<file path="src/rtl/id_hazard_ctrl.sv">
// ID-stage hazard control: operand forwarding selects and load-use stall/bubble generation.
// Optional stall-cycle counter enabled by defining HAZARD_STALL_CNT_EN.
module id_hazard_ctrl (
    input  logic        clk,
    input  logic        rst,
    input  logic [4:0]  id_rs,
    input  logic [4:0]  id_rt,
    input  logic        id_use_rs,
    input  logic        id_use_rt,
    input  logic        id_wreg,
    input  logic        id_m2reg,
    input  logic [4:0]  id_rn,
    input  logic        id_cancel,
    output logic [1:0]  fwda,
    output logic [1:0]  fwdb,
    output logic        stall,
    output logic        bubble,
    output logic [15:0] stall_cnt
);

    localparam logic [1:0] FwdRf   = 2'b00;
    localparam logic [1:0] FwdExe  = 2'b01;
    localparam logic [1:0] FwdMem  = 2'b10;
    localparam logic [1:0] FwdLoad = 2'b11;

    // Shadow copies of the destination fields held in ID/EXE and EXE/MEM.
    logic       exe_wreg_q, exe_m2reg_q;
    logic [4:0] exe_rn_q;
    logic       mem_wreg_q, mem_m2reg_q;
    logic [4:0] mem_rn_q;

    logic       exe_wreg_d, exe_m2reg_d;
    logic [4:0] exe_rn_d;

    logic exe_hit_rs, exe_hit_rt, mem_hit_rs, mem_hit_rt;

    // Register 0 is hard-wired, so it never matches a producer.
    always_comb begin
        exe_hit_rs = id_use_rs && exe_wreg_q && (exe_rn_q != 5'd0) && (exe_rn_q == id_rs);
        exe_hit_rt = id_use_rt && exe_wreg_q && (exe_rn_q != 5'd0) && (exe_rn_q == id_rt);
        mem_hit_rs = id_use_rs && mem_wreg_q && (mem_rn_q != 5'd0) && (mem_rn_q == id_rs);
        mem_hit_rt = id_use_rt && mem_wreg_q && (mem_rn_q != 5'd0) && (mem_rn_q == id_rt);
    end

    always_comb begin
        fwda = FwdRf;
        if (exe_hit_rs && !exe_m2reg_q) begin
            fwda = FwdExe;
        end else if (mem_hit_rs) begin
            fwda = mem_m2reg_q ? FwdLoad : FwdMem;
        end
    end

    always_comb begin
        fwdb = FwdRf;
        if (exe_hit_rt && !exe_m2reg_q) begin
            fwdb = FwdExe;
        end else if (mem_hit_rt) begin
            fwdb = mem_m2reg_q ? FwdLoad : FwdMem;
        end
    end

    // A cancel squashes the ID instruction, so the PC must not be held.
    always_comb begin
        stall  = !id_cancel && exe_m2reg_q && (exe_hit_rs || exe_hit_rt);
        bubble = stall || id_cancel;
    end

    always_comb begin
        exe_wreg_d  = 1'b0;
        exe_m2reg_d = 1'b0;
        exe_rn_d    = 5'd0;
        if (!bubble) begin
            exe_wreg_d  = id_wreg;
            exe_m2reg_d = id_m2reg;
            exe_rn_d    = id_rn;
        end
    end

    always_ff @(posedge clk) begin
        if (rst) begin
            exe_wreg_q  <= 1'b0;
            exe_m2reg_q <= 1'b0;
            exe_rn_q    <= 5'd0;
            mem_wreg_q  <= 1'b0;
            mem_m2reg_q <= 1'b0;
            mem_rn_q    <= 5'd0;
        end else begin
            exe_wreg_q  <= exe_wreg_d;
            exe_m2reg_q <= exe_m2reg_d;
            exe_rn_q    <= exe_rn_d;
            mem_wreg_q  <= exe_wreg_q;
            mem_m2reg_q <= exe_m2reg_q;
            mem_rn_q    <= exe_rn_q;
        end
    end

`ifdef HAZARD_STALL_CNT_EN
    logic [15:0] stall_cnt_q;

    always_ff @(posedge clk) begin
        if (rst) begin
            stall_cnt_q <= 16'h0000;
        end else if (stall && (stall_cnt_q != 16'hFFFF)) begin
            stall_cnt_q <= stall_cnt_q + 16'd1;
        end
    end

    assign stall_cnt = stall_cnt_q;
`else
    assign stall_cnt = 16'h0000;
`endif

endmodule

</file>
<file path="config.mk">
export PLATFORM = ihp-sg13g2
export DESIGN_NAME = id_hazard_ctrl
export DESIGN_NICKNAME = d
export VERILOG_FILES = /design/src/rtl/id_hazard_ctrl.sv
export SDC_FILE = /design/constraint.sdc
export NUM_CORES = 1
export LEC_CHECK = 0
export BUFFER_PORTS_ARGS = -buffer_cell sg13g2_buf_2
export CAP_MARGIN = 0
export CORE_UTILIZATION = 35
export DETAILED_ROUTE_END_ITERATION = 16
export GPL_TIMING_DRIVEN = 0
export PLACE_DENSITY = 0.72
export SLEW_MARGIN = 25
export SYNTH_ARGS = -nofsm -noshare
export SYNTH_HDL_FRONTEND = slang
export SYNTH_SLANG_ARGS = --single-unit
</file>
<file path="constraint.sdc">
create_clock -name clk -period 1.1 [get_ports clk]
set_clock_uncertainty 0.15 [all_clocks]
set_input_delay 0.165 -clock clk [delete_from_list [all_inputs] [get_ports clk]]
set_output_delay 0.165 -clock clk [all_outputs]
set_load 0.1 [all_outputs]
</file>
==> results by group, run 1 <==
Outcome
  – Status: finished, violations left
  – Failing checks: negative setup slack

Yosys
  – Simple-Gate Fraction of Synth Area: 25.32%
  – Largest family of logic cells by synthesized area: simple AND/OR/NAND/NOR gates
  – XOR/XNOR share of the synthesized area: 18.67%
  – Area leader, netlist: dfrbpq_1
  – Yosys warns: 1
  – Post-synth top flop: dfrbpq_1
  – Synthesized instance count: 100
  – Distinct cell type count after synthesis: 21
  – Post-synthesis mux area share: 0%
  – Sequential area share after synthesis: 44.11%
  – Post-synth top cells: buf_1 (16), dfrbpq_1 (14), xnor2_1 (12)
  – Count leader, synth: buf_1
  – Compound-Gate Fraction of Synth Area: 3.151%
  – Area share of the largest cell type after synthesis: 44.11%
  – Post-synthesis cell area: roughly 1600 sq um
  – Synth area leaders: dfrbpq_1 (44%), xnor2_1 (11%), buf_1 (7.5%), xor2_1 (7.5%), nor2b_1 (5.3%)
  – Syn_area_per_cell: roughly 16 sq um
  – Synthesis-stage register bit count: 14

Critical path
  – Crit Path Class: flop to output port
  – Crit start category: flop
  – CP max-delay cell: dfrbpq_2
  – Worst Setup End Kind: output port
  – WP data required: 0.78 ns
  – Slowest stage delay, CP: about 0.22 ns
  – Arr. time, crit path: 1.27 ns
  – Worst Path Max Fanout: 3
  – Top delay family on crit path: simple AND/OR/NAND/NOR gates
  – CP Cell Sequence: xor2_1, nor4_2, nand3_1, buf_1, nor3_2, a21o_2, buf_8
  – Buffers & Inverters on Critical Path: 2

Clocking
  – Worst-Skew Late Latency: between 0.15 and 0.2 ns
  – Root buf cell: buf_2
  – Clock-pin slew on the worst setup and hold paths: 0.08 ns
  – CTS tree: done
  – CTS Buf Count: 3
  – Max clock buf depth: 2
  – Clock sink total: 14
  – H-tree levels: 1

Drt
  – Post-Route WL: 3378 um
  – DRC marker count from the first detailed-route iteration: 38
  – Antenna-violating nets left: 0
  – DRC violations left: 0
  – Vias: slightly below 800
  – Metal3 Wirelength: 1670 um
  – Drt pass-1 iters: 4
  – Post-DR wirelength/cell: 19.30 um
  – DRT Metal2 WL: 1663 um
  – Vias per cell: approximately 4.4
  – Routed length on Metal4: 44 um

STA
  – Max Clock Freq: around 0.63 GHz
  – Final period util: 144.5%
  – Hold violation total from the final report: 0
  – Worst-margin pin slew: 0.2389 ns
  – Endpoints failing setup: 13
  – Worst Slack Setup Final: -0.4894 ns
  – Fin crit period: 1.589 ns
  – Max-fanout violation count: 0
  – Pins Over Slew Limit: 0
  – RSZ-0062 raised after global routing: yes
  – Rel. slew slack: 90.47%

Job
  – MaxCap Viol Count: 0

Global route
  – GRT busiest layer: Metal2
  – Grt Metal2 use: 12.12%
  – First-pass GRT wire length: 5450 um
  – Metal4 Use GR: 0%
  – All-layer global routing usage: 4.730%
  – Grt total ovfl: 0
  – Vias in the first global route: 841
  – Initial antenna violation count: 0
  – Pin count of the biggest net entering global routing: 9
  – Metal3 Track Usage GR: around 7.4%

Placed design
  – Placed cells: approximately 160
  – Final GP Congestion: between 0.5 and 0.6
  – DP Area: 2038 sq um
  – Post-place setup slack: -0.5194 ns
  – Hpwl dp: 2706 um
  – Number of port buffers: 27

Finish
  – Final instance area: 2433 sq um
  – Syn-to-layout area delta: 56.48%
  – Nets: 198
  – Share of cells above drive strength 1: 30.29%
  – Ant. Diodes: 0
  – Fin cells: 175

Die
  – Starting density of the core: 36.53%
  – Die Height: 101.7 um
  – # rows: 17
  – Taps Inserted: 0
  – Die W: 101.7 um
  – I/O pins: between 40 and 50
  – Core Region: 4257 sq um
  – Die footprint: 10330 sq um

Pwr
  – Clock share of power: 14.2%
  – Sw power: 0.2751 mW
  – Leak pwr: 134.5 nW
  – Sequential Power Share: 63.3%
  – Comb pwr share: 22.5%
  – Pwr/cell area: 463.9 nW/um^2
  – Max VDD drop: between 2000 and 3000 uV
  – Net Sw Frac: 24.37%
  – Pint: 0.8535 mW

Min path
  – Hold crit path type: input port to flop
[layer usage]
metal   part of all wire [%]  up-vias
Metal1                     -      438
Metal2                    49      330
Metal3                    49       10
Metal4                   1.3        0
Metal5                     0        -
[registers in the layout, summed over array words and instances, names as in the netlist]
register,cells
exe_m2reg_q,1
mem_m2reg_q,1
exe_wreg_q,1
mem_wreg_q,1
mem_rn_q,5
exe_rn_q,5
[worst reg2reg max path: cells and delay by family (launching register included)]
kind	cells	stage delay, ns
AOI/OAI and AO/OA	1	0.12
xor gates and xnor gates	1	0.11
DFF	1	0.22
and+or+nand+nor	3	0.39
buffers and inverters	2	0.18
[layout make-up]
| type | count | area (sq um) |
|---|---|---|
| inverters | 1 | 5.443 |
| plain buffers | 16 | 116.1 |
| fillers | 218 | 1823 |
| tie cells | 30 | 217.7 |
| clock buffers | 4 | 34.47 |
| repair buffers | 43 | 595.1 |
| multi-input cells | 67 | 762.0 |
| flip-flops and latches | 14 | 702.2 |
[kinds of logic (layout without fill, tap and decap cells)]
kind of cell           after synthesis  in the layout
AO/OA/AOI/OAI                        4              4
XOR/XNOR                            20             20
buffers and inverters               17             64
flip-flops                          14             14
other                                2             30
AND/OR/NAND/NOR                     43             43
[metrics by stage]
| stage | total power, mW | TNS, ns | utilization [%] | hold WS [ns] |
|---|---|---|---|---|
| after floorplan | 0.9010 | -1.083 | - | 0.06774 |
| after global placement | 0.9419 | -2.891 | 47.70 | 0.1233 |
| after detailed placement | 0.9462 | -3.736 | 47.87 | 0.1321 |
| after CTS | 1.124 | -4.563 | 56.61 | 0.004565 |
| after global routing | 1.168 | -5.035 | 57.16 | 0.006357 |
| final | 1.129 | -3.810 | 57.16 | 0.0008560 |
[cells in the final DEF, fill, tap and decap left out]
cell type | synthesis | layout
nor2b_2 | 0 | 3
nor4_2 | 2 | 2
tiehi | 1 | 14
buf_4 | 0 | 1
nor4_1 | 1 | 1
nor2b_1 | 9 | 6
nor3_2 | 0 | 2
dfrbpq_2 | 0 | 9
dfrbpq_1 | 14 | 5
dlygate4sd3_1 | 0 | 7
a21o_2 | 0 | 2
tielo | 1 | 16
buf_8 | 0 | 6
a21oi_2 | 1 | 1
nor2_1 | 9 | 9
nand4_1 | 2 | 2
buf_1 | 16 | 23
inv_1 | 1 | 1
or2_2 | 1 | 1
o21ai_1 | 1 | 1
xor2_1 | 8 | 8
nand2b_1 | 1 | 1
nand3_1 | 3 | 3
buf_2 | 0 | 24
buf_16 | 0 | 2
nand2_1 | 10 | 10
nor3_1 | 4 | 2
or4_1 | 1 | 1
xnor2_1 | 12 | 12
[power by group through the flow]
| stage | logic (mW) | registers, mW | clock network [mW] |
|---|---|---|---|
| 2_1_floorplan | 0.176 | 0.725 | 0 |
| 3_3_place_gp | 0.214 | 0.728 | 0 |
| 3_5_place_dp | 0.218 | 0.728 | 0 |
| 4_1_cts | 0.246 | 0.714 | 0.164 |
| 5_1_grt | 0.269 | 0.713 | 0.186 |
| 6_report | 0.254 | 0.714 | 0.160 |
[what timing repair did]
action | 4_1_cts | 5_1_grt
endpoints found under the hold margin | 7 | 0
hold buffers | 7 | 0
pin swaps | 10 | 5
resized for setup | 20 | 3
endpoints found under the setup margin | 13 | 13
setup buffers | 7 | 1
[path summary, 6_finish.rpt]
path,cells after the start,endpoint,start,slack (ns)
max reg2reg,7,exe_rn_q[3],exe_rn_q[3],-0.16
min reg2reg,1,mem_wreg_q,exe_wreg_q,0.15
max,7,fwdb[0],exe_rn_q[3],-0.49
min,2,mem_m2reg_q,rst,0.0009
No activity file was read; power rests on OpenSTA's default activity.
==> run 2: changes to the inputs <==
BUFFER_PORTS_ARGS = default   (was -buffer_cell sg13g2_buf_2)
DONT_BUFFER_PORTS = 1   (was default)
PLACE_DENSITY = 0.49   (was 0.72)
==> run 2 against run 1 <==
Against the previous run: the run still ends with negative setup slack unresolved; fmax is 8.8% lower; non-clock buffer count down 22; sequential cell count unchanged; critical path depth shrank 1; register-to-register slack worse by 0.20 ns; critical path type unchanged; critical endpoint is now stall.
==> results by group, run 2 (synthesis gave the netlist of run 1 again) <==
Placed design
  – Placed cells: 129 (was 156)
  – Number of port buffers: 0 (was 27)
  – Final GP Congestion: 0.5056 (was 0.5832)
  – Hpwl dp: 2498 um (was 2706 um)
  – DP Area: 1793 sq um (was 2038 sq um)

Pwr
  – Sequential Power Share: 66.0% (was 63.3%)
  – Max VDD drop: 10750 uV (was 2673 uV)
  – Power Total: 1.084 mW (was 1.129 mW)
  – Leak pwr: 141.9 nW (was 134.5 nW)
  – Comb pwr share: 19.4% (was 22.5%)
  – Pwr/cell area: 504.9 nW/um^2 (was 463.9 nW/um^2)
  – Sw power: 0.2547 mW (was 0.2751 mW)
  – Pint: 0.8289 mW (was 0.8535 mW)
  – Clock share of power: 14.6% (was 14.2%)
  – Net Sw Frac: 23.50% (was 24.37%)

Clocking
  – Clock-pin slew on the worst setup and hold paths: 0.07 ns (was 0.08 ns)
  – Clock sink total: 14 (unchanged)
  – CTS tree: done (unchanged)
  – Max clock buf depth: 2 (unchanged)
  – Worst-Skew Late Latency: 0.17 ns (was 0.18 ns)
  – CTS Buf Count: 3 (unchanged)
  – H-tree levels: 1 (unchanged)
  – Root buf cell: buf_2 (unchanged)

Critical path
  – Top delay family on crit path: simple AND/OR/NAND/NOR gates (unchanged)
  – Slowest stage delay, CP: 0.38 ns (was 0.22 ns)
  – CP Cell Sequence: xor2_1, nor4_2, nand3_1, a21oi_2, buf_8, nor2b_2 (was xor2_1, nor4_2, nand3_1, buf_1, nor3_2, a21o_2, buf_8)
  – WP data required: 0.78 ns (about the same)
  – Worst Path Max Fanout: 4 (was 3)
  – Worst Setup End Kind: output port (unchanged)
  – Crit Path Class: flop to output port (unchanged)
  – Arr. time, crit path: 1.43 ns (was 1.27 ns)
  – Crit start category: flop (unchanged)
  – CP max-delay cell: nor2b_2 (was dfrbpq_2)
  – Buffers & Inverters on Critical Path: 1 (was 2)

Die
  – Taps Inserted: 0 (unchanged)
  – Die footprint: 10330 sq um (unchanged)
  – Core Region: 4257 sq um (unchanged)
  – I/O pins: 44 (unchanged)
  – Starting density of the core: 36.53% (unchanged)
  – Die Height: 101.7 um (unchanged)
  – Die W: 101.7 um (unchanged)
  – # rows: 17 (unchanged)

Global route
  – Pin count of the biggest net entering global routing: 9 (unchanged)
  – All-layer global routing usage: 4.221% (was 4.730%)
  – Vias in the first global route: 706 (was 841)
  – Initial antenna violation count: 0 (unchanged)
  – First-pass GRT wire length: 4665 um (was 5450 um)
  – Grt total ovfl: 0 (unchanged)

Finish
  – Fill count: 260 (was 218)
  – Nets: 176 (was 198)
  – Fin cells: 153 (was 175)
  – Ant. Diodes: 0 (unchanged)
  – FF+latch area: 704.0 sq um (was 702.2 sq um)
  – Commonest cells after routing, fill and taps aside: buf_1 (25), tielo (16), tiehi (14) (was buf_2 (24), buf_1 (23), tielo (16))
  – Area of the multi-input gates: 776.6 sq um (was 762.0 sq um)
  – Most common cell after layout, fill and taps aside: buf_1 (was buf_2)
  – Syn-to-layout area delta: 38.04% (was 56.48%)
  – Final instance area: 2146 sq um (was 2433 sq um)
  – Top Registers: exe_rn_q x5, mem_rn_q x5 (unchanged)
  – Share of cells above drive strength 1: 20.26% (was 30.29%)

Drt
  – DRC violations left: 0 (unchanged)
  – DRC marker count from the first detailed-route iteration: 19 (was 38)
  – Antenna-violating nets left: 0 (unchanged)
  – Vias per cell: 4.242 (was 4.446)
  – Drt pass-1 iters: 3 (was 4)
  – Post-DR wirelength/cell: 19.82 um (was 19.30 um)
  – Vias: 649 (was 778)
  – Post-Route WL: 3032 um (was 3378 um)

Job
  – MaxCap Viol Count: 0 (unchanged)

STA
  – Rel. slew slack: 82.79% (was 90.47%)
  – Endpoints failing setup: 13 (unchanged)
  – Max-fanout violation count: 0 (unchanged)
  – Final period util: 158.5% (was 144.5%)
  – Max Clock Freq: 0.5736 GHz (was 0.6292 GHz)
  – RSZ-0062 raised after global routing: yes (unchanged)
  – Worst-margin pin slew: 0.4316 ns (was 0.2389 ns)
  – Fin crit period: 1.743 ns (was 1.589 ns)
  – Worst Slack Setup Final: -0.6433 ns (was -0.4894 ns)
  – Hold violation total from the final report: 0 (unchanged)
  – Pins Over Slew Limit: 0 (unchanged)

Min path
  – Hold crit path type: input port to flop (unchanged)

Outcome
  – Failing checks: negative setup slack (unchanged)
  – Status: finished, violations left (unchanged)
[run 2: what timing repair did]
action                                  4_1_cts  5_1_grt
hold buffers                                  8        0
resized for setup                            10        7
setup buffers                                25        8
endpoints found under the hold margin        14        0
endpoints found under the setup margin       13       13
pin swaps                                     5       11
[run 2: through the flow]
stage | utilization [%] | setup TNS (ns) | hold slack, ns | setup WS [ns]
final | 50.43 | -5.440 | 0.01821 | -0.6433
after global routing | 50.43 | -6.793 | 0.03488 | -0.7493
after CTS | 48.76 | -5.590 | 0.009361 | -0.6881
after detailed placement | 42.11 | -3.307 | 0.07490 | -0.5893
after global placement | 41.94 | -2.950 | 0.07459 | -0.5329
after floorplan | - | -1.083 | 0.06774 | -0.3273
[run 2: area by class of cell]
class                      count  share of cell area, %
clock buffer                   4                  1.606
tie                           30                  10.14
sequential                    14                  32.80
timing repair buffer          21                  13.61
multi-input combinational     67                  36.18
inverter                       1                 0.2536
buffer                        16                  5.410
[run 2: worst paths after layout]
path | from | end | slack (ns) | depth (start not counted)
max | exe_rn_q[3] | stall | -0.64 | 6
min | rst | exe_rn_q[4] | 0.02 | 3
max reg2reg | exe_rn_q[3] | exe_rn_q[1] | -0.36 | 10
min reg2reg | exe_wreg_q | mem_wreg_q | 0.16 | 1
[run 2: routing by layer]
| layer | wire [um] | up-vias | part of all wire, % | GRT usage, % |
|---|---|---|---|---|
| Metal5 | 0 | - | 0 | 0 |
| Metal4 | 0 | 0 | 0 | 0 |
| Metal3 | 1394 | 0 | 46 | 6.607 |
| Metal2 | 1638 | 255 | 54 | 10.85 |
| Metal1 | - | 394 | - | - |
[run 2: worst register-to-register path: stages, from the launching register on]
cell,delay [ns]
dfrbpq_2,0.22
xor2_1,0.11
nor4_2,0.15
nand3_1,0.16
a21oi_2,0.14
buf_8,0.10
buf_1,0.08
buf_8,0.08
buf_8,0.06
buf_8,0.07
nor2_1,0.03
[run 2: power groups by stage]
| stage | logic, mW | registers [mW] | clock network [mW] |
|---|---|---|---|
| after global routing | 0.224 | 0.714 | 0.182 |
| final | 0.211 | 0.715 | 0.158 |
| after CTS | 0.203 | 0.715 | 0.166 |
| after global placement | 0.181 | 0.729 | 0 |
| after floorplan | 0.176 | 0.725 | 0 |
| after detailed placement | 0.182 | 0.729 | 0 |
==> run 3: changes to the inputs <==
--- a/constraint.sdc
+++ b/constraint.sdc
@@ -4,2 +4,2 @@
 set_output_delay 0.165 -clock clk [all_outputs]
-set_load 0.1 [all_outputs]
+set_load 0.005 [all_outputs]
==> run 3 against run 2 <==
Against the previous run: via count is 3.5% higher; setup slack better by 0.29 ns; sequential share of layout area is 0.078 points higher; core utilization is 0.77 points lower; the run still ends with negative setup slack unresolved; combinational power is 49% lower; global-route usage is 0.080 points higher; count of clock-buffer cells in the layout stayed put; critical endpoint unchanged; hold slack better by 0.011 ns; highest routed layer is now Metal4.
==> results by group, run 3 (synthesis gave the netlist of run 1 again) <==
Outcome
  – Status: finished, violations left (unchanged)
  – Failing checks: negative setup slack (unchanged)

Clocking
  – H-tree levels: 1 (unchanged)
  – CTS Buf Count: 3 (unchanged)
  – Root buf cell: buf_2 (unchanged)
  – Clock sink total: 14 (unchanged)
  – Max clock buf depth: 2 (unchanged)
  – Worst-Skew Late Latency: 0.17 ns (about the same)
  – CTS tree: done (unchanged)
  – Clock-pin slew on the worst setup and hold paths: 0.07 ns (about the same)

Drt
  – Post-DR wirelength/cell: 20.28 um (was 19.82 um)
  – Vias: 672 (was 649)
  – Post-Route WL: 3082 um (was 3032 um)
  – DRC marker count from the first detailed-route iteration: 23 (was 19)
  – DRC violations left: 0 (unchanged)
  – Vias per cell: 4.421 (was 4.242)
  – Drt pass-1 iters: 3 (unchanged)
  – Antenna-violating nets left: 0 (unchanged)

Finish
  – Top Registers: exe_rn_q x5, mem_rn_q x5 (unchanged)
  – Final instance area: 2114 sq um (was 2146 sq um)
  – Most common cell after layout, fill and taps aside: buf_1 (unchanged)
  – Syn-to-layout area delta: 35.94% (was 38.04%)
  – Ant. Diodes: 0 (unchanged)
  – Share of cells above drive strength 1: 13.16% (was 20.26%)
  – Nets: 175 (was 176)
  – Commonest cells after routing, fill and taps aside: buf_1 (27), tielo (16), tiehi (14) (was buf_1 (25), tielo (16), tiehi (14))

STA
  – Worst Slack Setup Final: -0.3508 ns (was -0.6433 ns)
  – RSZ-0062 raised after global routing: yes (unchanged)
  – Max Clock Freq: 0.6893 GHz (was 0.5736 GHz)
  – Worst-margin pin slew: 0.2591 ns (was 0.4316 ns)
  – Hold violation total from the final report: 0 (unchanged)
  – Final period util: 131.9% (was 158.5%)
  – TNS Setup: -3.521 ns (was -5.440 ns)
  – Fin crit period: 1.451 ns (was 1.743 ns)
  – Pins Over Slew Limit: 0 (unchanged)
  – Endpoints failing setup: 13 (unchanged)
  – Max-fanout violation count: 0 (unchanged)
  – Rel. slew slack: 89.67% (was 82.79%)

Critical path
  – Arr. time, crit path: 1.14 ns (was 1.43 ns)
  – Worst Path Max Fanout: 3 (was 4)
  – Worst Setup End Kind: output port (unchanged)
  – Crit start category: flop (unchanged)
  – Crit Path Class: flop to output port (unchanged)
  – WP data required: 0.78 ns (about the same)

Placed design
  – Number of port buffers: 0 (unchanged)
  – DP Area: 1774 sq um (was 1793 sq um)
  – Final GP Congestion: 0.5357 (was 0.5056)
  – Hpwl dp: 2516 um (was 2498 um)

Pwr
  – Pwr/cell area: 461.7 nW/um^2 (was 504.9 nW/um^2)
  – Leak pwr: 141.8 nW (was 141.9 nW)
  – Power Total: 0.9759 mW (was 1.084 mW)
  – Max VDD drop: 5625 uV (was 10750 uV)

Die
  – I/O pins: 44 (unchanged)
  – Die footprint: 10330 sq um (unchanged)
  – Taps Inserted: 0 (unchanged)
  – # rows: 17 (unchanged)
  – Die W: 101.7 um (unchanged)
  – Starting density of the core: 36.53% (unchanged)
  – Die Height: 101.7 um (unchanged)
  – Core Region: 4257 sq um (unchanged)

Global route
  – First-pass GRT wire length: 4665 um (unchanged)
  – All-layer global routing usage: 4.301% (was 4.221%)
  – Grt total ovfl: 0 (unchanged)
  – Vias in the first global route: 676 (was 706)
  – Pin count of the biggest net entering global routing: 9 (unchanged)
  – Initial antenna violation count: 0 (unchanged)

Job
  – MaxCap Viol Count: 0 (unchanged)

Min path
  – Hold crit path type: input port to flop (unchanged)
run 3: cell count changes in the layout (fill, tap and decap cells not counted), sizes merged:
cell | previous run | this run
buf | 33 | 32
run 3: final cells by class:
type / count / area (sq um)
clock buffer: 4 / 34.47
inverter: 1 / 5.443
buffer: 16 / 116.1
fill: 263 / 2143
tie: 30 / 217.7
sequential: 14 / 694.9
timing repair buffer: 20 / 272.2
multi-input combinational: 67 / 772.9
run 3: timing repair:
item | 4_1_cts | 5_1_grt
setup buffers | 8 | 4
gates resized for setup | 6 | 8
pin swaps | 5 | 5
hold endpoints to repair | 14 | 0
hold buffers | 8 | 0
setup endpoints to repair | 13 | 13
run 3: report_power, final:
group	switching (mW)	internal [mW]
registers	0.00985	0.703
clock network	0.0900	0.0648
logic	0.0480	0.0599
run 3: metal layers:
layer | GRT usage (%) | wire [um]
Metal4 | 0 | 4
Metal3 | 6.538 | 1432
Metal5 | 0 | 0
Metal2 | 11.32 | 1645
run 3: worst max-delay path: stages, from the launching register on:
cell and delay (ns):
dfrbpq_2 0.22, xor2_1 0.11, nor4_2 0.17, nand3_1 0.14, a21oi_2 0.13, buf_8 0.10, nor2b_2 0.10
run 3: metrics by stage:
stage	setup WS, ns	instances	hold WS [ns]	utilization, %
after floorplan	-0.04980	128	0.06778	-
after global placement	-0.2415	128	0.07440	41.52
after detailed placement	-0.3082	129	0.07429	41.69
after CTS	-0.3957	149	0.01112	47.57
after global routing	-0.4643	152	0.02997	49.66
final	-0.3508	152	0.02928	49.66
run 3: final timing paths:
check	startpoint	endpoint	slack, ns	cells after the start
worst min register to register	exe_wreg_q	mem_wreg_q	0.16	1
worst min-delay path	rst	exe_rn_q[4]	0.03	3
worst max register to register	exe_rn_q[3]	exe_rn_q[3]	-0.25	8
worst max-delay path	exe_rn_q[3]	stall	-0.35	6
